## src/rtl/bram_port_arbiter_if.sv

```systemverilog
// Signal bundle between the clients, the port arbiter and the shared simple dual-port BRAM.
// The slave modport is the arbiter's view; the master modport is the clients-plus-BRAM side.
interface bram_port_arbiter_if #(
    parameter int NUM_CLIENTS = 4,
    parameter int WIDTH       = 8,
    parameter int LOG2_DEPTH  = 5
);
    logic [NUM_CLIENTS-1:0]            client_we;
    logic [NUM_CLIENTS*LOG2_DEPTH-1:0] client_waddr;
    logic [NUM_CLIENTS*WIDTH-1:0]      client_wdata;
    logic [NUM_CLIENTS-1:0]            client_wgrant;
    logic [NUM_CLIENTS-1:0]            client_re;
    logic [NUM_CLIENTS*LOG2_DEPTH-1:0] client_raddr;
    logic [NUM_CLIENTS-1:0]            client_rlock;
    logic [NUM_CLIENTS-1:0]            client_rgrant;
    logic [NUM_CLIENTS-1:0]            client_rvalid;
    logic [WIDTH-1:0]                  client_rdata;
    logic                              bram_we;
    logic [LOG2_DEPTH-1:0]             bram_waddr;
    logic [WIDTH-1:0]                  bram_wdata;
    logic                              bram_re;
    logic [LOG2_DEPTH-1:0]             bram_raddr;
    logic                              bram_rvalid;
    logic [WIDTH-1:0]                  bram_rdata;

    modport slave (
        input  client_we, client_waddr, client_wdata,
        input  client_re, client_raddr, client_rlock,
        input  bram_rvalid, bram_rdata,
        output client_wgrant, client_rgrant, client_rvalid, client_rdata,
        output bram_we, bram_waddr, bram_wdata,
        output bram_re, bram_raddr
    );

    modport master (
        output client_we, client_waddr, client_wdata,
        output client_re, client_raddr, client_rlock,
        output bram_rvalid, bram_rdata,
        input  client_wgrant, client_rgrant, client_rvalid, client_rdata,
        input  bram_we, bram_waddr, bram_wdata,
        input  bram_re, bram_raddr
    );
endinterface

```

## src/rtl/bram_port_arbiter.sv

```systemverilog
// Shares one simple dual-port BRAM among NUM_CLIENTS requesters with independent round-robin
// write and read arbiters, a read-burst lock, and a one-stage tag that steers read responses back.
module bram_port_arbiter #(
    parameter int NUM_CLIENTS = 4,
    parameter int WIDTH       = 8,
    parameter int LOG2_DEPTH  = 5
) (
    input logic                clk,
    input logic                reset,
    bram_port_arbiter_if.slave bus
);
    localparam int PW = (NUM_CLIENTS > 1) ? $clog2(NUM_CLIENTS) : 1;

    logic [PW-1:0]          wptr;
    logic [PW-1:0]          rptr;
    logic                   lock_active;
    logic [PW-1:0]          lock_owner;
    logic [NUM_CLIENTS-1:0] rtag;
    logic [NUM_CLIENTS-1:0] rreq;
    logic [PW:0]            wpick;
    logic [PW:0]            rpick;
    logic                   wfound;
    logic                   rfound;
    logic [PW-1:0]          wsel;
    logic [PW-1:0]          rsel;

    // Returns {found, index} of the first requester at or above ptr, wrapping modulo NUM_CLIENTS.
    // Scanning downward lets the candidate closest to ptr overwrite the others.
    function automatic logic [PW:0] rr_pick(input logic [NUM_CLIENTS-1:0] req,
                                            input logic [PW-1:0]          ptr);
        logic [PW:0] result;
        logic [PW:0] idx;
        result = '0;
        for (int k = NUM_CLIENTS - 1; k >= 0; k--) begin
            idx = {1'b0, ptr} + (PW+1)'(k);
            if (idx >= (PW+1)'(NUM_CLIENTS)) begin
                idx = idx - (PW+1)'(NUM_CLIENTS);
            end
            if (req[idx[PW-1:0]]) begin
                result = {1'b1, idx[PW-1:0]};
            end
        end
        return result;
    endfunction

    function automatic logic [PW-1:0] next_ptr(input logic [PW-1:0] g);
        return (g == PW'(NUM_CLIENTS - 1)) ? '0 : g + 1'b1;
    endfunction

    // A held lock masks every other reader, even while the owner is idle.
    always_comb begin
        rreq = bus.client_re;
        if (lock_active) begin
            rreq = bus.client_re & (NUM_CLIENTS'(1) << lock_owner);
        end
    end

    assign wpick  = rr_pick(bus.client_we, wptr);
    assign rpick  = rr_pick(rreq, rptr);
    assign wfound = wpick[PW] & ~reset;
    assign rfound = rpick[PW] & ~reset;
    assign wsel   = wpick[PW-1:0];
    assign rsel   = rpick[PW-1:0];

    always_comb begin
        bus.client_wgrant = '0;
        bus.bram_we       = 1'b0;
        bus.bram_waddr    = '0;
        bus.bram_wdata    = '0;
        if (wfound) begin
            bus.client_wgrant[wsel] = 1'b1;
            bus.bram_we             = 1'b1;
            bus.bram_waddr          = bus.client_waddr[wsel*LOG2_DEPTH +: LOG2_DEPTH];
            bus.bram_wdata          = bus.client_wdata[wsel*WIDTH +: WIDTH];
        end
    end

    always_comb begin
        bus.client_rgrant = '0;
        bus.bram_re       = 1'b0;
        bus.bram_raddr    = '0;
        if (rfound) begin
            bus.client_rgrant[rsel] = 1'b1;
            bus.bram_re             = 1'b1;
            bus.bram_raddr          = bus.client_raddr[rsel*LOG2_DEPTH +: LOG2_DEPTH];
        end
    end

    // Gating with reset drops a response whose grant was issued just before reset asserted.
    assign bus.client_rvalid = reset ? '0 : (rtag & {NUM_CLIENTS{bus.bram_rvalid}});
    assign bus.client_rdata  = reset ? '0 : bus.bram_rdata;

    always_ff @(posedge clk) begin
        if (reset) begin
            wptr        <= '0;
            rptr        <= '0;
            lock_active <= 1'b0;
            lock_owner  <= '0;
            rtag        <= '0;
        end else begin
            rtag <= bus.client_rgrant;
            if (wfound) begin
                wptr <= next_ptr(wsel);
            end
            if (rfound) begin
                rptr        <= next_ptr(rsel);
                lock_active <= bus.client_rlock[rsel];
                lock_owner  <= rsel;
            end
        end
    end
endmodule

```

## src/flat_wrapper.sv

```systemverilog
// flat-port wrapper written by rule: the top's interface ports become plain ports
module bram_port_arbiter_flat 
#(
    parameter int NUM_CLIENTS = 4,
    parameter int WIDTH       = 8,
    parameter int LOG2_DEPTH  = 5
)
  (clk, reset, bus_client_we, bus_client_waddr, bus_client_wdata, bus_client_re, bus_client_raddr, bus_client_rlock, bus_bram_rvalid, bus_bram_rdata, bus_client_wgrant, bus_client_rgrant, bus_client_rvalid, bus_client_rdata, bus_bram_we, bus_bram_waddr, bus_bram_wdata, bus_bram_re, bus_bram_raddr);
  bram_port_arbiter_if #(.NUM_CLIENTS(NUM_CLIENTS), .WIDTH(WIDTH), .LOG2_DEPTH(LOG2_DEPTH)) bus_i ();
  input logic clk;
  input logic reset;
  input wire logic [$bits(bus_i.client_we)-1:0] bus_client_we;
  input wire logic [$bits(bus_i.client_waddr)-1:0] bus_client_waddr;
  input wire logic [$bits(bus_i.client_wdata)-1:0] bus_client_wdata;
  input wire logic [$bits(bus_i.client_re)-1:0] bus_client_re;
  input wire logic [$bits(bus_i.client_raddr)-1:0] bus_client_raddr;
  input wire logic [$bits(bus_i.client_rlock)-1:0] bus_client_rlock;
  input wire logic [$bits(bus_i.bram_rvalid)-1:0] bus_bram_rvalid;
  input wire logic [$bits(bus_i.bram_rdata)-1:0] bus_bram_rdata;
  output wire logic [$bits(bus_i.client_wgrant)-1:0] bus_client_wgrant;
  output wire logic [$bits(bus_i.client_rgrant)-1:0] bus_client_rgrant;
  output wire logic [$bits(bus_i.client_rvalid)-1:0] bus_client_rvalid;
  output wire logic [$bits(bus_i.client_rdata)-1:0] bus_client_rdata;
  output wire logic [$bits(bus_i.bram_we)-1:0] bus_bram_we;
  output wire logic [$bits(bus_i.bram_waddr)-1:0] bus_bram_waddr;
  output wire logic [$bits(bus_i.bram_wdata)-1:0] bus_bram_wdata;
  output wire logic [$bits(bus_i.bram_re)-1:0] bus_bram_re;
  output wire logic [$bits(bus_i.bram_raddr)-1:0] bus_bram_raddr;
  assign bus_i.client_we = bus_client_we;
  assign bus_i.client_waddr = bus_client_waddr;
  assign bus_i.client_wdata = bus_client_wdata;
  assign bus_i.client_re = bus_client_re;
  assign bus_i.client_raddr = bus_client_raddr;
  assign bus_i.client_rlock = bus_client_rlock;
  assign bus_i.bram_rvalid = bus_bram_rvalid;
  assign bus_i.bram_rdata = bus_bram_rdata;
  assign bus_client_wgrant = bus_i.client_wgrant;
  assign bus_client_rgrant = bus_i.client_rgrant;
  assign bus_client_rvalid = bus_i.client_rvalid;
  assign bus_client_rdata = bus_i.client_rdata;
  assign bus_bram_we = bus_i.bram_we;
  assign bus_bram_waddr = bus_i.bram_waddr;
  assign bus_bram_wdata = bus_i.bram_wdata;
  assign bus_bram_re = bus_i.bram_re;
  assign bus_bram_raddr = bus_i.bram_raddr;
  bram_port_arbiter #(.NUM_CLIENTS(NUM_CLIENTS), .WIDTH(WIDTH), .LOG2_DEPTH(LOG2_DEPTH)) u_core (.clk(clk), .reset(reset), .bus(bus_i));
endmodule
```

## config.mk

```make
export PLATFORM = ihp-sg13g2
export DESIGN_NAME = bram_port_arbiter_flat
export DESIGN_NICKNAME = d
export VERILOG_FILES = /design/src/rtl/bram_port_arbiter_if.sv /design/src/rtl/bram_port_arbiter.sv /design/src/flat_wrapper.sv
export SDC_FILE = /design/constraint.sdc
export NUM_CORES = 1
export LEC_CHECK = 0
export ABC_AREA = 1
export BUFFER_PORTS_ARGS = -buffer_cell sg13g2_buf_4
export CAP_MARGIN = 20
export CORE_MARGIN = 20
export CORE_UTILIZATION = 46
export DETAILED_ROUTE_END_ITERATION = 10
export HOLD_SLACK_MARGIN = 0.1
export PLACE_DENSITY_LB_ADDON = 0.05
export SLEW_MARGIN = 20
export SYNTH_ARGS = -nofsm -noshare
export SYNTH_HDL_FRONTEND = slang
export SYNTH_SLANG_ARGS = --single-unit
```

## constraint.sdc

```tcl
create_clock -name clk -period 4.6 [get_ports clk]
set_input_delay 0.92 -clock clk [delete_from_list [all_inputs] [get_ports clk]]
set_output_delay 0.92 -clock clk [all_outputs]
set_load 0.02 [all_outputs]
```

### After elaboration in Yosys (flattened, before gate mapping)

Index checks and enable logic that the tools add are counted.

* flip-flop bits (word level): 11
* input port bits: 95
* word-level logic and storage cells: 106

* add/sub/neg operators: 16
* multiply operators: 2
* order comparisons: 20
* equal/unequal tests: 2
* shift operators: 4
* multiplexer cells: 50
* bitwise gates (word level): 5
* reductions and logical operators: 2

Operator list (number)
* 20-bit by 6-bit variable part select with 5-bit output: 2
* 32-bit by 6-bit variable part select with 8-bit output: 1
* 2-bit by 3-bit < comparator with 1-bit output, second input constant: 10
* 3-bit 2-to-1 mux: 8
* 2-bit 2-to-1 mux: 10
* 1-bit binary-select mux with 2-bit select: 9
* 3-bit greater-or-equal comparator, second input constant: 6
* 4-bit 2-to-1 mux: 4
* 8-bit 2-to-1 mux: 2
* 2-bit by 1-bit subtractor with 2-bit output, second input constant: 8
* 1-bit 2-to-1 mux: 13
* 2-bit by 2-bit adder with 3-bit output, second input constant: 4
* 2-bit by 3-bit multiplier with 5-bit output, second input constant: 2
* 5-bit 2-to-1 mux: 2
* 4-bit AND: 2
* 2-bit by 1-bit adder with 3-bit output, second input constant: 2
* 2-bit by 3-bit greater-or-equal comparator with 1-bit output, second input constant: 2
* 2-bit by 1-bit adder with 2-bit output, second input constant: 2
* 1-bit demux with 2-bit select: 2
* 2-bit == test, second input constant: 2
* 2-bit by 1-bit greater-or-equal comparator with 1-bit output, second input constant: 2
* 1-bit by 2-bit << shifter with 4-bit output, first input constant: 1
* 1-bit AND: 2
* 1-bit logical AND: 2
* 1-bit inverter: 1

### Logic depth before layout (Yosys ltp)

Gate-level depths: netlist (run 1).

* depth in word-level cells: 14
* mapped depth: 18
* gate-level depth less buffers: 17

### Worst setup path after synthesis (run 1)

OpenSTA, ideal clock, no wires.

* path kind: input-to-output
* start: input port bus_client_we[1]
* end: output port bus_bram_waddr[1]
* arrival: 1.973 ns
* data required time: 3.680 ns
* setup slack: 1.707 ns
* stages: 13
* path through: inv_1 > o21ai_1 > nand2_2 > nand2_2 > a21oi_2 > nor2_2 > nand3b_1 > o21ai_1 > nand2_2 > inv_4 > buf_8 > a22oi_1 > a21oi_1

* word-level cells in the longest chain between the ends: 9
* elaborated cells between the ends (all ways): 16

Ends and longest elaborated chain
* start, declared: line flat_wrapper.sv:12 `input wire logic [$bits(bus_i.client_we)-1:0] bus_client_we;`
* 1-bit binary-select mux with 2-bit select: line bram_port_arbiter.sv:39 `if (req[idx[PW-1:0]]) begin`
* 1-bit 2-to-1 mux (not written as such): line bram_port_arbiter.sv:39
* 3-bit 2-to-1 mux (3 in series): line bram_port_arbiter.sv:39
* 3-bit 2-to-1 mux *: line bram_port_arbiter.sv:39
* 2-bit by 3-bit multiplier with 5-bit output: line bram_port_arbiter.sv:73 `bus.bram_waddr = bus.client_waddr[wsel*LOG2_DEPTH +: LOG2_DEPTH];`
* 20-bit by 6-bit variable part select with 5-bit output: line bram_port_arbiter.sv:73
* 5-bit 2-to-1 mux *: line bram_port_arbiter.sv:70 `if (wfound) begin`
* end, declared: line flat_wrapper.sv:25 `output wire logic [$bits(bus_i.bram_waddr)-1:0] bus_bram_waddr;`

Every way passes the cells marked *; elsewhere a longest branch is shown, timed or not. The select of a mux whose other input is x is not followed.

### Worst setup path after layout (run 1)

Ends and elaborated chain as after synthesis.

==> metrics.sh, run 1 <==
RUN_STATUS='complete, no violations'
LAYOUT.CELLS.MOST_COMMON_LIST='sg13g2_buf_4 (137), sg13g2_nand2_1 (42), sg13g2_a21oi_1 (39)'
CRITICAL_PATH_CELL_WITH_THE_HIGHEST_STAGE_DELAY='sg13g2_buf_1'
FINAL_MIN_PERIOD_OVER_CLOCK_PERIOD_PCT=71.5
CRIT_PATH_CELL_TRACE='buf_4 -> inv_1 -> o21ai_1 -> nand2_2 -> nand2_2 -> a21oi_2 -> nor2_2 -> nand3b_1 -> o21ai_1 -> nand2_2 -> inv_2 -> buf_1 -> a22oi_1 -> a21oi_1 -> buf_4'
HPWL_REPORTED_AT_THE_END_OF_DETAILED_PLACEMENT_UM=8970
MAXCLOCKFREQUENCY_MHz=304
FINAL_AREA_UM2=4720
TIMING.CRITICAL_PATH.TO_TYPE='primary output'
TIMING.MAX_SLEW.REL_SLACK_PCT=87.8
DRT-WIRELENGTH-PER-CELL_UM=24.5
AREA_GROWTH_PCT=73.7
YS_WARN_COUNT=1
POST-ROUTE-DRC-COUNT=0
FLOORPLAN_DIE_HEIGHT_UM=117
ANTENNA_VIOLATING_NETS_LEFT=0
GRT_USE_TOTAL_PCT=9.81
START_UTIL_PCT=49.6
FP.DIEAREA_UM2=13700
REG2REG_SETUP_SLACK_NS=2.97
CLOCK_TREE.HTREE_LEVEL_COUNT=1
N_TAP_CELL=0
WORST-ENDPOINT-ARRIVAL_NS=2.37
CTS_MAX_PATH_BUFFERS=2
TIMING.FINAL.CRIT_PERIOD_NS=3.29
REQUIRED_NS=3.68
NUMBER_OF_MAX_FANOUT_VIOLATIONS_IN_THE_FINAL_REPORT=0
PWR_DENSITY_CELL_nW_PER_UM2=203
SYNTH-SEQ-AREA-SHARE_PCT=19.8
INSERTION_DELAY_NS=0.17
CTS-ROOT-BUF='sg13g2_buf_4'
DIE_WIDTH_UM=117
IRDROPWORSTVDD_uV=1650
WORST_SETUP_PATH_START_KIND='primary input'
FP-ROW-COUNT=19
LAYOUT-DRIVE-GT1-SHARE_PCT=39.8
TIMING.FINAL.HOLD_VIOLATIONS=0
TIGHTEST_PIN_TRANSITION_NS=0.306
SKEW_NS=0.00598
SYNTH.TOP_CELL.AREA_SHARE_PCT=19.8
CLOCK_TREE_FROM_TRITONCTS='built'
DESIGN.FINAL.NETS=503
IO-PIN-COUNT=135
CTS.SINK_COUNT=11
WORST_HOLD_PATH_TYPE='reg -> reg'
HOLD_PATH_END='u_core.lock_owner[1]'
MIN-DELAY-START='u_core.lock_owner[1]'
FIRST_PASS_GRT_WIRE_LENGTH_UM=15000
R2R-START='u_core.lock_owner[0]'
PATH_CLASS='in -> out'
HOLD-PATH-CELL-COUNT=2
PATH_DELAY_FAMILY='compound AO/OA/AOI/OAI gates'
POSTCTSRESIZEDCELLS=0
MAX_STAGE_DELAY_NS=0.17
TIMING.CRITICAL_PATH.FANOUT_MAX=8
SYNTH.CELL_AREA_UM2=2720
TOTAL_NEGATIVE_SETUP_SLACK_NS=0
R2R-END='u_core.rptr[1]'
AVGSYNTHCELLAREA_UM2=10.5
FINAL-MAX-SLEW-VIOLATION-COUNT=0
NUMBER_OF_SETUP_BUFFERS_ADDED_AFTER_CTS=0
DRT_ITER0_DRC=116
POSTCTSHOLDBUFS=0
RSZ0062_AT_GRT='no'
TOTAL_CLOCK_BUFFERS_CREATED_BY_CTS=3
GRT_REMAINING_OVERFLOW=0
SYNTH_CELL_TYPES=28
DIODES=0
PORTBUFFERS=134
CLK_PIN_SLEW_WORST_PATHS_NS=0.04
CRIT_CELLS=15
POWER_mW=0.956
PLACED_AREA_UM2=4670
VIA_COUNT=2212
YS_TOP_CELLS_BY_AREA='sg13g2_dfrbpq_1 (20%), sg13g2_a21oi_1 (13%), sg13g2_nand2_1 (11%)'
FIRST_GLOBAL_VIAS=2153
WORST_PATH_MOST_REPEATED_CELL='sg13g2_nand2_2'
REG2REG_DEPTH=17
YOSYS_REGISTER_BITS=11
CORE_REGION_AREA_UM2=5480
LARGEST_NET_DEGREE_AT_THE_START_OF_GLOBAL_ROUTING=9
DRT-VIAS-PER-INSTANCE=5.43
NUMBER_OF_ANTENNA_VIOLATIONS_AT_THE_FIRST_CHECK_IN_GLOBAL_ROUTING=0
DRT-TOTAL-WL_UM=9990
SYN-INSTANCE-COUNT=258
LEAKAGEPOWER_nW=98.5
CP_NUM_BUF_INV=5
GPL.FINAL_WEIGHTED_CONGESTION=0.634
SETUP_VIOLATIONS=0
FINAL_COMMON_CELL='sg13g2_buf_4'
DRT_FIRST_PASS_ITERS=4
MAXCAPVIOLATIONS=0
WHS_NS=0.354
SYNTHDOMINANTAREACELLTYPE='sg13g2_dfrbpq_1'
[layer usage]
layer	vias to the layer above	wire [um]	GRT usage, %
Metal5	-	0	0
Metal4	0	408	0.103
Metal3	75	4570	15.7
Metal2	982	5000	24.6
Metal1	1155	-	-
[per-stage QoR]
| stage | instances | worst slack [ns] | utilization, % |
|---|---|---|---|
| 3_5_place_dp | 403 | 1.32 | 85.2 |
| 3_3_place_gp | 403 | 1.42 | 85.2 |
| 2_1_floorplan | 268 | 1.71 | - |
| 5_1_grt | 407 | 1.16 | 86.1 |
| 4_1_cts | 407 | 1.32 | 86.1 |
| 6_report | 407 | 1.31 | 86.1 |
[worst max-delay path by stage]
stage | startpoint | to
floorplan | bus_client_we[1] | bus_bram_waddr[1]
detailed placement | bus_client_we[1] | bus_bram_waddr[1]
CTS | bus_client_we[1] | bus_bram_waddr[1]
global route | bus_client_we[1] | bus_bram_waddr[1]
finish | bus_client_we[1] | bus_bram_waddr[1]
global placement | bus_client_we[1] | bus_bram_waddr[3]
[area by class of cell]
type | count | area [um2]
flip-flops and latches | 11 | 539
multi-input cells | 200 | 1820
fillers | 216 | 762
clock buffers | 3 | 43.5
inverters | 38 | 220
repair buffers | 143 | 2010
clock inverters | 1 | 5.44
tie cells | 11 | 79.8
[Yosys cell counts]
master / n
sg13g2_nand4_1: 1
sg13g2_a21oi_1: 39
sg13g2_nor2_1: 29
sg13g2_nor3_1: 4
sg13g2_buf_1: 2
sg13g2_inv_4: 1
sg13g2_o21ai_1: 7
sg13g2_dfrbpq_1: 11
sg13g2_tiehi: 1
sg13g2_xnor2_1: 2
sg13g2_or3_1: 1
sg13g2_nor2b_1: 11
sg13g2_nand3b_1: 1
sg13g2_a21oi_2: 2
sg13g2_nand2b_2: 1
sg13g2_nor2_2: 7
sg13g2_a22oi_1: 27
sg13g2_nor3_2: 1
sg13g2_and2_1: 1
sg13g2_nand2_2: 9
sg13g2_nand2_1: 42
sg13g2_inv_2: 4
sg13g2_nand2b_1: 2
sg13g2_buf_8: 3
sg13g2_nand3_1: 9
sg13g2_inv_1: 33
sg13g2_buf_4: 3
sg13g2_and3_1: 4
[cells by family after synthesis]
logic type / synth area share (%)
xor+xnor: 1.07
buf+inv: 12.8
simple gates: 38.8
compound gates: 27.2
flops: 19.8
other cells: 0.267
[flip-flops by register name (all words and copies together), names as in the netlist]
signal              count
u_core.rtag             4
u_core.lock_owner       2
u_core.rptr             2
u_core.wptr             2
u_core.lock_active      1
[worst min-delay path, delay by kind of cell (launching register included)]
| family | cells | cell delay (ns) |
|---|---|---|
| compound gates | 1 | 0.06 |
| buf+inv | 1 | 0.06 |
| flops | 1 | 0.20 |
[report_power, final]
group | total [mW] | switching (mW) | internal (mW)
Combinational | 0.714 | 0.421 | 0.293
Sequential | 0.196 | 0.0199 | 0.176
Clock | 0.0465 | 0.0218 | 0.0247
Total | 0.956 | 0.463 | 0.494
No activity file was read; power rests on OpenSTA's default activity.
==> run 2: changes to the inputs <==
--- a/config.mk
+++ b/config.mk
@@ -5,11 +5,11 @@
 export SDC_FILE = /design/constraint.sdc
 export NUM_CORES = 1
 export LEC_CHECK = 0
-export ABC_AREA = 1
+export ABC_AREA = 0
 export BUFFER_PORTS_ARGS = -buffer_cell sg13g2_buf_4
 export CAP_MARGIN = 20
 export CORE_MARGIN = 20
-export CORE_UTILIZATION = 46
+export CORE_UTILIZATION = 44
 export DETAILED_ROUTE_END_ITERATION = 10
 export HOLD_SLACK_MARGIN = 0.1
 export PLACE_DENSITY_LB_ADDON = 0.05
==> constraint.sdc (replaced) <==
create_clock -name clk -period 3.1 [get_ports clk]
set_input_delay 0.62 -clock clk [delete_from_list [all_inputs] [get_ports clk]]
set_output_delay 0.62 -clock clk [all_outputs]
set_load 0.02 [all_outputs]
==> run 2 against run 1 <==
  * Routed wire length hardly changed
  * Design area is 3.6% higher
  * Flip-flop and latch count stayed put
  * Non-clock buffer count is 8 higher
  * Die area is 7.4% higher
  * Sequential power is 42% higher
  * Synthesized cell count is 29% lower
  * Critical path type unchanged
  * Critical endpoint is now bus_bram_raddr[0]
  * Largest cell class is now multi-input combinational cells
  * Largest power group unchanged
==> metrics.sh, run 2 <==
RUN_STATUS='complete, no violations'
START_UTIL_PCT=47.5  # -2.1 points
POSTCTSRESIZEDCELLS=0  # unchanged
CTS.SINK_COUNT=11  # unchanged
FIRST_GLOBAL_VIAS=2039  # -5.3%
FINAL_CORE_UTIL_PCT=80.2  # -5.9 points
FILL_CELLS=265  # +23%
CORE_REGION_AREA_UM2=6100  # +11%
FINAL_COMMON_CELL='sg13g2_buf_4'
R2R-END='u_core.lock_active'
DRT-WIRELENGTH-PER-CELL_UM=29.9  # +22%
FP.DIEAREA_UM2=14700  # +7.4%
GRT_USE_TOTAL_PCT=9.32  # -0.49 points
SYNTH.TOP_CELL.AREA_SHARE_PCT=25.0  # +5.2 points
WORST_HOLD_PATH_TYPE='reg -> reg'
PATH_CLASS='in -> out'
LAYOUT.CELLS.NON_FILLER=334  # -18%
COMBINATIONAL_FAMILY_WITH_THE_MOST_AREA_AFTER_SYNTHESIS='multiplexers'
CLOCK_TREE_FROM_TRITONCTS='built'
CTS-ROOT-BUF='sg13g2_buf_4'
CLK_PIN_SLEW_WORST_PATHS_NS=0.05  # about the same
SYNTH_MUX_AREA_SHARE_PCT=31.4  # +31 points
SKEW_NS=0.00399  # -0.00200 ns
LAYOUT-DRIVE-GT1-SHARE_PCT=43.4  # +3.6 points
POST_SYNTH_XOR_AREA_FRACTION_PCT=1.00  # -0.066 points
GRT_REMAINING_OVERFLOW=0  # unchanged
NUMPLACEDINSTANCES=330  # -18%
TIGHTEST_PIN_TRANSITION_NS=0.364  # +0.0587 ns
DRT-VIAS-PER-INSTANCE=5.59  # +2.9%
FINAL-MAX-SLEW-VIOLATION-COUNT=0  # unchanged
ANTENNA_VIOLATING_NETS_LEFT=0  # unchanged
MAXCLOCKFREQUENCY_MHz=348
LAYOUT.CELLS.MOST_COMMON_LIST='sg13g2_buf_4 (137), sg13g2_and2_1 (31), sg13g2_mux4_1 (19)'
CLOCK_TREE.HTREE_LEVEL_COUNT=1  # unchanged
WORST_SETUP_PATH_START_KIND='primary input'
TIMING.MAX_SLEW.REL_SLACK_PCT=85.5  # -2.3 points
IRDROPWORSTVDD_uV=3540  # +110%
POWER_REPORT.INTERNAL_TOTAL_mW=0.811  # +64%
DRT_ITER0_DRC=91  # -22%
SYNTH-SEQ-AREA-SHARE_PCT=18.6  # -1.2 points
SYN-INSTANCE-COUNT=183  # -29%
DESIGN.FINAL.NETS=430  # -15%
MAXCAPVIOLATIONS=0  # unchanged
PWR_DENSITY_CELL_nW_PER_UM2=262  # +29%
R2R-START='u_core.rptr[0]'
HOLD-PATH-CELL-COUNT=2  # unchanged
PLACED_AREA_UM2=4840  # +3.6%
TIMING.CRITICAL_PATH.TO_TYPE='primary output'
YOSYS_REGISTER_BITS=11  # unchanged
VIA_COUNT=1867  # -16%
MIN-DELAY-START='u_core.rptr[1]'
RSZ0062_AT_GRT='no'
TIMING.FINAL.HOLD_VIOLATIONS=0  # unchanged
NUMBER_OF_SETUP_BUFFERS_ADDED_AFTER_CTS=0  # unchanged
POWER_mW=1.28  # +34%
SETUP_VIOLATIONS=0  # unchanged
DIODES=0  # unchanged
COMBINATIONALPOWERSHARE_PCT=72.8  # -1.8 points
SYNTH.CELL_AREA_UM2=2890  # +6.5%
TIMING.CRITICAL_PATH.FANOUT_MAX=8  # unchanged
N_TAP_CELL=0  # unchanged
YOSYSMOSTFREQUENTCELL='sg13g2_and2_1'
SYNTH_COMMON_CELLS='sg13g2_and2_1 (31), sg13g2_mux4_1 (19), sg13g2_nor2b_1 (14)'
SYNTHDOMINANTAREACELLTYPE='sg13g2_mux4_1'
HPWL_REPORTED_AT_THE_END_OF_DETAILED_PLACEMENT_UM=9040  # +0.76%
REG2REG_DEPTH=10  # -7
TOTAL_SWITCHING_POWER_mW=0.468  # +1.1%
FP-ROW-COUNT=20  # +1
DRT_FIRST_PASS_ITERS=4  # unchanged
LARGEST-REGISTER='u_core.rtag'
NETSWITCHINGFRACTION_PCT=36.6  # -12 points
FINAL_AREA_UM2=4890  # +3.6%
INSERTION_DELAY_NS=0.17  # about the same
CTS_MAX_PATH_BUFFERS=2  # unchanged
REQUIRED_NS=2.48  # -1.20 ns
DIE_WIDTH_UM=121  # +3.6%
SYNTH-COMPOUND-AREA-SHARE_PCT=9.52  # -18 points
TIMING.FINAL.CRIT_PERIOD_NS=2.88
FINAL_MIN_PERIOD_OVER_CLOCK_PERIOD_PCT=92.8
NUMBER_OF_MAX_FANOUT_VIOLATIONS_IN_THE_FINAL_REPORT=0  # unchanged
SHARE_CLK_OF_TOTAL_POWER_PCT=5.3  # +0.4 points
FLIP_FLOP_COUNT_OF_THE_LARGEST_REGISTER_ALL_COPIES_AND_WORDS_ADDED=4  # unchanged
TOTAL_NEGATIVE_SETUP_SLACK_NS=0  # unchanged
YS_WARN_COUNT=1  # unchanged
DRT-TOTAL-WL_UM=9980  # about the same
HOLD_PATH_END='u_core.rptr[1]'
SYNTH_CELL_TYPES=36  # +29%
PORTBUFFERS=134  # unchanged
AREA_GROWTH_PCT=68.9
WORST-ENDPOINT-ARRIVAL_NS=2.26  # -0.11 ns
POST-ROUTE-DRC-COUNT=0  # unchanged
IO-PIN-COUNT=135  # unchanged
GPL.FINAL_WEIGHTED_CONGESTION=0.632  # -0.35%
REG2REG_SETUP_SLACK_NS=0.96  # -2.01 ns
TOTAL_CLOCK_BUFFERS_CREATED_BY_CTS=3  # unchanged
FLOORPLAN_DIE_HEIGHT_UM=121  # +3.6%
SEQPWRFRAC_PCT=21.8  # +1.3 points
AVGSYNTHCELLAREA_UM2=15.8  # +50%
FIRST_PASS_GRT_WIRE_LENGTH_UM=14800  # -1.3%
LARGEST_NET_DEGREE_AT_THE_START_OF_GLOBAL_ROUTING=9  # unchanged
POSTCTSHOLDBUFS=0  # unchanged
YS_TOP_CELLS_BY_AREA='sg13g2_mux4_1 (25%), sg13g2_dfrbpq_1 (19%), sg13g2_and2_1 (9.7%)'
SYNTH_SIMPLE_GATE_AREA_SHARE_PCT=30.7  # -8.1 points
POSTSYNTH.TOPFLOPCELL='sg13g2_dfrbpq_1'
LEAKAGEPOWER_nW=122  # +24%
NUMBER_OF_ANTENNA_VIOLATIONS_AT_THE_FIRST_CHECK_IN_GLOBAL_ROUTING=0  # unchanged
==> run 2: cell types whose count changed in the layout (fill, tap and decap cells not counted), sizes merged, moves of 6 or more <==
cell    previous run  this run
a21oi             41        10
a221oi             0         6
a22oi             27         5
and2               1        31
buf              146       154
inv               39        10
mux2               0        10
mux4               0        19
nand2             51         8
nand3              9         1
nor2              36         8
==> run 2: cell type report <==
class	instances	area, um2	share of cell area (%)
Clock buffer	3	43.5	0.891
Clock inverter	1	5.44	0.111
Inverter	9	50.8	1.04
Multi-Input combinational cell	148	2100	42.9
Sequential cell	11	539	11.0
Tie cell	11	79.8	1.63
Timing Repair Buffer	151	2070	42.4
==> run 2: worst max-delay path, cell delays in order <==
cell and delay (ns):
sg13g2_buf_4 0.06, sg13g2_mux2_2 0.13, sg13g2_a221oi_1 0.31, sg13g2_a221oi_1 0.11, sg13g2_a22oi_1 0.11, sg13g2_and4_1 0.34, sg13g2_buf_1 0.23, sg13g2_mux4_1 0.17
sg13g2_and2_1 0.08, sg13g2_buf_4 0.08
==> run 2: per-stage QoR <==
step,setup WS [ns],hold slack [ns]
finish,0.223,0.330
global route,0.148,0.355
CTS,0.253,0.327
detailed placement,0.260,0.314
global placement,0.350,0.307
floorplan,0.700,0.293
==> run 2: how the worst max path moves through the flow <==
stage                startpoint                 to  slack, ns
6_report       bus_client_re[3]  bus_bram_raddr[0]       0.22
2_1_floorplan  bus_client_re[2]  bus_bram_raddr[1]       0.70
3_5_place_dp   bus_client_re[3]  bus_bram_raddr[0]       0.26
5_1_grt          u_core.rptr[0]  bus_bram_raddr[0]       0.15
4_1_cts        bus_client_re[3]  bus_bram_raddr[0]       0.25
3_3_place_gp   bus_client_re[3]  bus_bram_raddr[0]       0.35
==> run 2: power by group through the flow <==
stage	sequential, mW	clock [mW]	combinational (mW)
floorplan	0.277	0	0.701
global placement	0.281	0	0.903
detailed placement	0.282	0	0.926
CTS	0.280	0.0689	0.930
global route	0.281	0.0756	0.994
finish	0.279	0.0684	0.931
==> run 2: cells by family (layout without fill, tap and decap cells) <==
kind of cell,Yosys count,in the layout
buf+inv,23,164
xor+xnor,2,2
simple gates,92,92
flops,11,11
mux,29,29
other cells,1,11
compound gates,25,25
==> run 2: metal layers <==
layer   vias up  routed length (um)  GRT usage, %
Metal5        -                   0             0
Metal4        0                 111             0
Metal3       35                3930          13.9
Metal2      842                5930          24.7
Metal1      990                   -             -
==> run 3: changes to the inputs <==
--- a/config.mk
+++ b/config.mk
@@ -5,11 +5,11 @@
 export SDC_FILE = /design/constraint.sdc
 export NUM_CORES = 1
 export LEC_CHECK = 0
-export ABC_AREA = 0
+export ABC_AREA = 1
 export BUFFER_PORTS_ARGS = -buffer_cell sg13g2_buf_4
 export CAP_MARGIN = 20
 export CORE_MARGIN = 20
-export CORE_UTILIZATION = 44
+export CORE_UTILIZATION = 43
 export DETAILED_ROUTE_END_ITERATION = 10
 export HOLD_SLACK_MARGIN = 0.1
 export PLACE_DENSITY_LB_ADDON = 0.05
==> constraint.sdc (replaced) <==
create_clock -name clk -period 2.8 [get_ports clk]
set_input_delay 0.56 -clock clk [delete_from_list [all_inputs] [get_ports clk]]
set_output_delay 0.56 -clock clk [all_outputs]
set_load 0.02 [all_outputs]
==> run 3 against run 2 <==
  * Worst setup slack improved by 0.095 ns
  * Hold slack better by 0.022 ns
  * Power up 22%
  * Cell count up 22%
  * Critical path depth up 5
  * Critical endpoint is now bus_bram_waddr[1]
  * Largest cell class is now buffers
==> metrics.sh, run 3 (synthesis gave the netlist of run 1 again) <==
PATH_CLASS='in -> out'
CTS.SINK_COUNT=11  # unchanged
IRDROPWORSTVDD_uV=4500  # +27%
REQUIRED_NS=2.24  # -0.24 ns
CLOCK_TREE_FROM_TRITONCTS='built'
POSTCTSRESIZEDCELLS=0  # unchanged
FINAL_COMMON_CELL='sg13g2_buf_4'
TIMING.FINAL.HOLD_VIOLATIONS=0  # unchanged
POWER_mW=1.56  # +22%
DIE_WIDTH_UM=119  # -1.3%
REG2REG_SETUP_SLACK_NS=1.23  # +0.27 ns
CTS_MAX_PATH_BUFFERS=2  # unchanged
SEQPWRFRAC_PCT=20.6  # -1.2 points
MAX_STAGE_DELAY_NS=0.14  # -0.20 ns
COMBINATIONALPOWERSHARE_PCT=74.8  # +2.0 points
DESIGN.FINAL.NETS=505  # +17%
NUMBER_OF_ANTENNA_VIOLATIONS_AT_THE_FIRST_CHECK_IN_GLOBAL_ROUTING=0  # unchanged
TOTAL_NEGATIVE_SETUP_SLACK_NS=0  # unchanged
NUMBER_OF_SETUP_BUFFERS_ADDED_AFTER_CTS=0  # unchanged
NUMBER_OF_MAX_FANOUT_VIOLATIONS_IN_THE_FINAL_REPORT=0  # unchanged
FINAL_MIN_PERIOD_OVER_CLOCK_PERIOD_PCT=88.6
AREA_GROWTH_PCT=74.6
CORE_REGION_AREA_UM2=5990  # -1.8%
FIRST_GLOBAL_VIAS=2098  # +2.9%
FINAL_CORE_UTIL_PCT=79.2  # -0.97 points
LAYOUT.CELLS.MOST_COMMON_LIST='sg13g2_buf_4 (138), sg13g2_nand2_1 (42), sg13g2_a21oi_1 (39)'
SKEW_NS=0.00252  # -0.00146 ns
IO-PIN-COUNT=135  # unchanged
CRITICAL_PATH_CELL_WITH_THE_HIGHEST_STAGE_DELAY='sg13g2_o21ai_1'
FP.DIEAREA_UM2=14300  # -2.7%
ANTENNA_VIOLATING_NETS_LEFT=0  # unchanged
CP_NUM_BUF_INV=5  # +2
PORTBUFFERS=134  # unchanged
INSERTION_DELAY_NS=0.17  # about the same
FILL_CELLS=292  # +10%
LEAKAGEPOWER_nW=122  # -0.23%
TOTAL_SWITCHING_POWER_mW=0.740  # +58%
TIMING.CRITICAL_PATH.FANOUT_MAX=5  # -3
CLK_PIN_SLEW_WORST_PATHS_NS=0.04  # about the same
TIMING.FINAL.CRIT_PERIOD_NS=2.48
START_UTIL_PCT=45.4  # -2.1 points
PWR_DENSITY_CELL_nW_PER_UM2=330  # +26%
DRT_ITER0_DRC=86  # -5.5%
DRT_FIRST_PASS_ITERS=4  # unchanged
DIODES=0  # unchanged
RUN_STATUS='complete, no violations'
PATH_DELAY_FAMILY='compound AO/OA/AOI/OAI gates'
LARGEST_NET_DEGREE_AT_THE_START_OF_GLOBAL_ROUTING=9  # unchanged
FIRST_PASS_GRT_WIRE_LENGTH_UM=14300  # -3.4%
TIMING.CRITICAL_PATH.TO_TYPE='primary output'
TOTAL_CLOCK_BUFFERS_CREATED_BY_CTS=3  # unchanged
GRT_USE_TOTAL_PCT=8.99  # -0.33 points
VIA_COUNT=2104  # +13%
CLOCK_TREE.HTREE_LEVEL_COUNT=1  # unchanged
CTS-ROOT-BUF='sg13g2_buf_4'
WORST-ENDPOINT-ARRIVAL_NS=1.92  # -0.34 ns
RSZ0062_AT_GRT='no'
TIGHTEST_PIN_TRANSITION_NS=0.302  # -0.0625 ns
POSTCTSHOLDBUFS=0  # unchanged
FINAL-MAX-SLEW-VIOLATION-COUNT=0  # unchanged
MAXCLOCKFREQUENCY_MHz=403
GPL.FINAL_WEIGHTED_CONGESTION=0.607  # -4.0%
WORST_SETUP_PATH_START_KIND='primary input'
SHARE_CLK_OF_TOTAL_POWER_PCT=4.7  # -0.6 points
FLIP_FLOP_COUNT_OF_THE_LARGEST_REGISTER_ALL_COPIES_AND_WORDS_ADDED=4  # unchanged
DRT-WIRELENGTH-PER-CELL_UM=23.0  # -23%
POST-ROUTE-DRC-COUNT=0  # unchanged
TIMING.MAX_SLEW.REL_SLACK_PCT=88.0  # +2.5 points
DRT-VIAS-PER-INSTANCE=5.14  # -8.0%
DRT-TOTAL-WL_UM=9400  # -5.8%
FP-ROW-COUNT=20  # unchanged
N_TAP_CELL=0  # unchanged
FLOORPLAN_DIE_HEIGHT_UM=119  # -1.3%
POWER_REPORT.INTERNAL_TOTAL_mW=0.824  # +1.6%
HPWL_REPORTED_AT_THE_END_OF_DETAILED_PLACEMENT_UM=8590  # -4.9%
LAYOUT-DRIVE-GT1-SHARE_PCT=40.1  # -3.3 points
GRT_REMAINING_OVERFLOW=0  # unchanged
WORST_HOLD_PATH_TYPE='reg -> reg'
NETSWITCHINGFRACTION_PCT=47.3  # +11 points
SETUP_VIOLATIONS=0  # unchanged
WORST_PATH_MOST_REPEATED_CELL='sg13g2_nand2_2'
MAXCAPVIOLATIONS=0  # unchanged
CRIT_PATH_CELL_TRACE='buf_4 -> inv_1 -> o21ai_1 -> nand2_2 -> nand2_2 -> a21oi_2 -> nor2_2 -> nand3b_1 -> o21ai_1 -> nand2_2 -> inv_4 -> buf_1 -> a22oi_1 -> a21oi_1 -> buf_4'
LARGEST-REGISTER='u_core.rtag'
-- run 3: cell types whose count changed in the layout (fill, tap and decap cells not counted), moves of 19 or more --
| cell | previous run | this run |
|---|---|---|
| sg13g2_a21oi_1 | 10 | 39 |
| sg13g2_nor2_1 | 7 | 29 |
| sg13g2_a22oi_1 | 5 | 27 |
| sg13g2_inv_1 | 9 | 34 |
| sg13g2_nand2_1 | 6 | 42 |
| sg13g2_mux4_1 | 19 | 0 |
| sg13g2_and2_1 | 31 | 1 |
-- run 3: metrics by stage --
step                      cell area, um2  hold slack (ns)  worst slack (ns)  cells
after floorplan                     2790            0.304             0.627    268
after global placement              4690            0.321             0.401    405
after detailed placement            4690            0.342             0.321    405
after CTS                           4740            0.353             0.321    409
after global routing                4740            0.376             0.184    409
final                               4740            0.352             0.318    409
-- run 3: routing by layer --
layer	part of all wire (%)	GRT usage (%)	up-vias	wire length, um
Metal1	-	-	1159	-
Metal2	54	23.2	911	5100
Metal3	44	14.0	34	4170
Metal4	1.3	0	0	126
Metal5	0	0	-	0
-- run 3: tightest hold or removal path, stage by stage, from the launching register on --
cell	delay, ns
sg13g2_dfrbpq_1	0.21
sg13g2_nand2_1	0.05
sg13g2_a21oi_1	0.06
-- run 3: cell type report --
cell class | count | area (um2) | area share [%]
Tie cell | 11 | 79.8 | 1.68
Clock inverter | 1 | 5.44 | 0.115
Multi-Input combinational cell | 200 | 1820 | 38.4
Sequential cell | 11 | 539 | 11.4
Inverter | 38 | 220 | 4.63
Clock buffer | 3 | 43.5 | 0.918
Timing Repair Buffer | 145 | 2030 | 42.9
-- run 3: power groups by stage --
| stage | registers [mW] | clock network [mW] | logic, mW |
|---|---|---|---|
| after floorplan | 0.316 | 0 | 0.775 |
| after global placement | 0.322 | 0 | 1.15 |
| after detailed placement | 0.324 | 0 | 1.17 |
| after CTS | 0.321 | 0.0750 | 1.17 |
| after global routing | 0.326 | 0.0799 | 1.29 |
| final | 0.322 | 0.0728 | 1.17 |
-- run 3: final timing paths --
kind | start | depth (start not counted) | end
max | bus_client_we[1] | 15 | bus_bram_waddr[1]
min reg2reg | u_core.wptr[0] | 2 | u_core.wptr[0]
max reg2reg | u_core.lock_owner[0] | 14 | u_core.rptr[1]
min | u_core.wptr[0] | 2 | u_core.wptr[0]
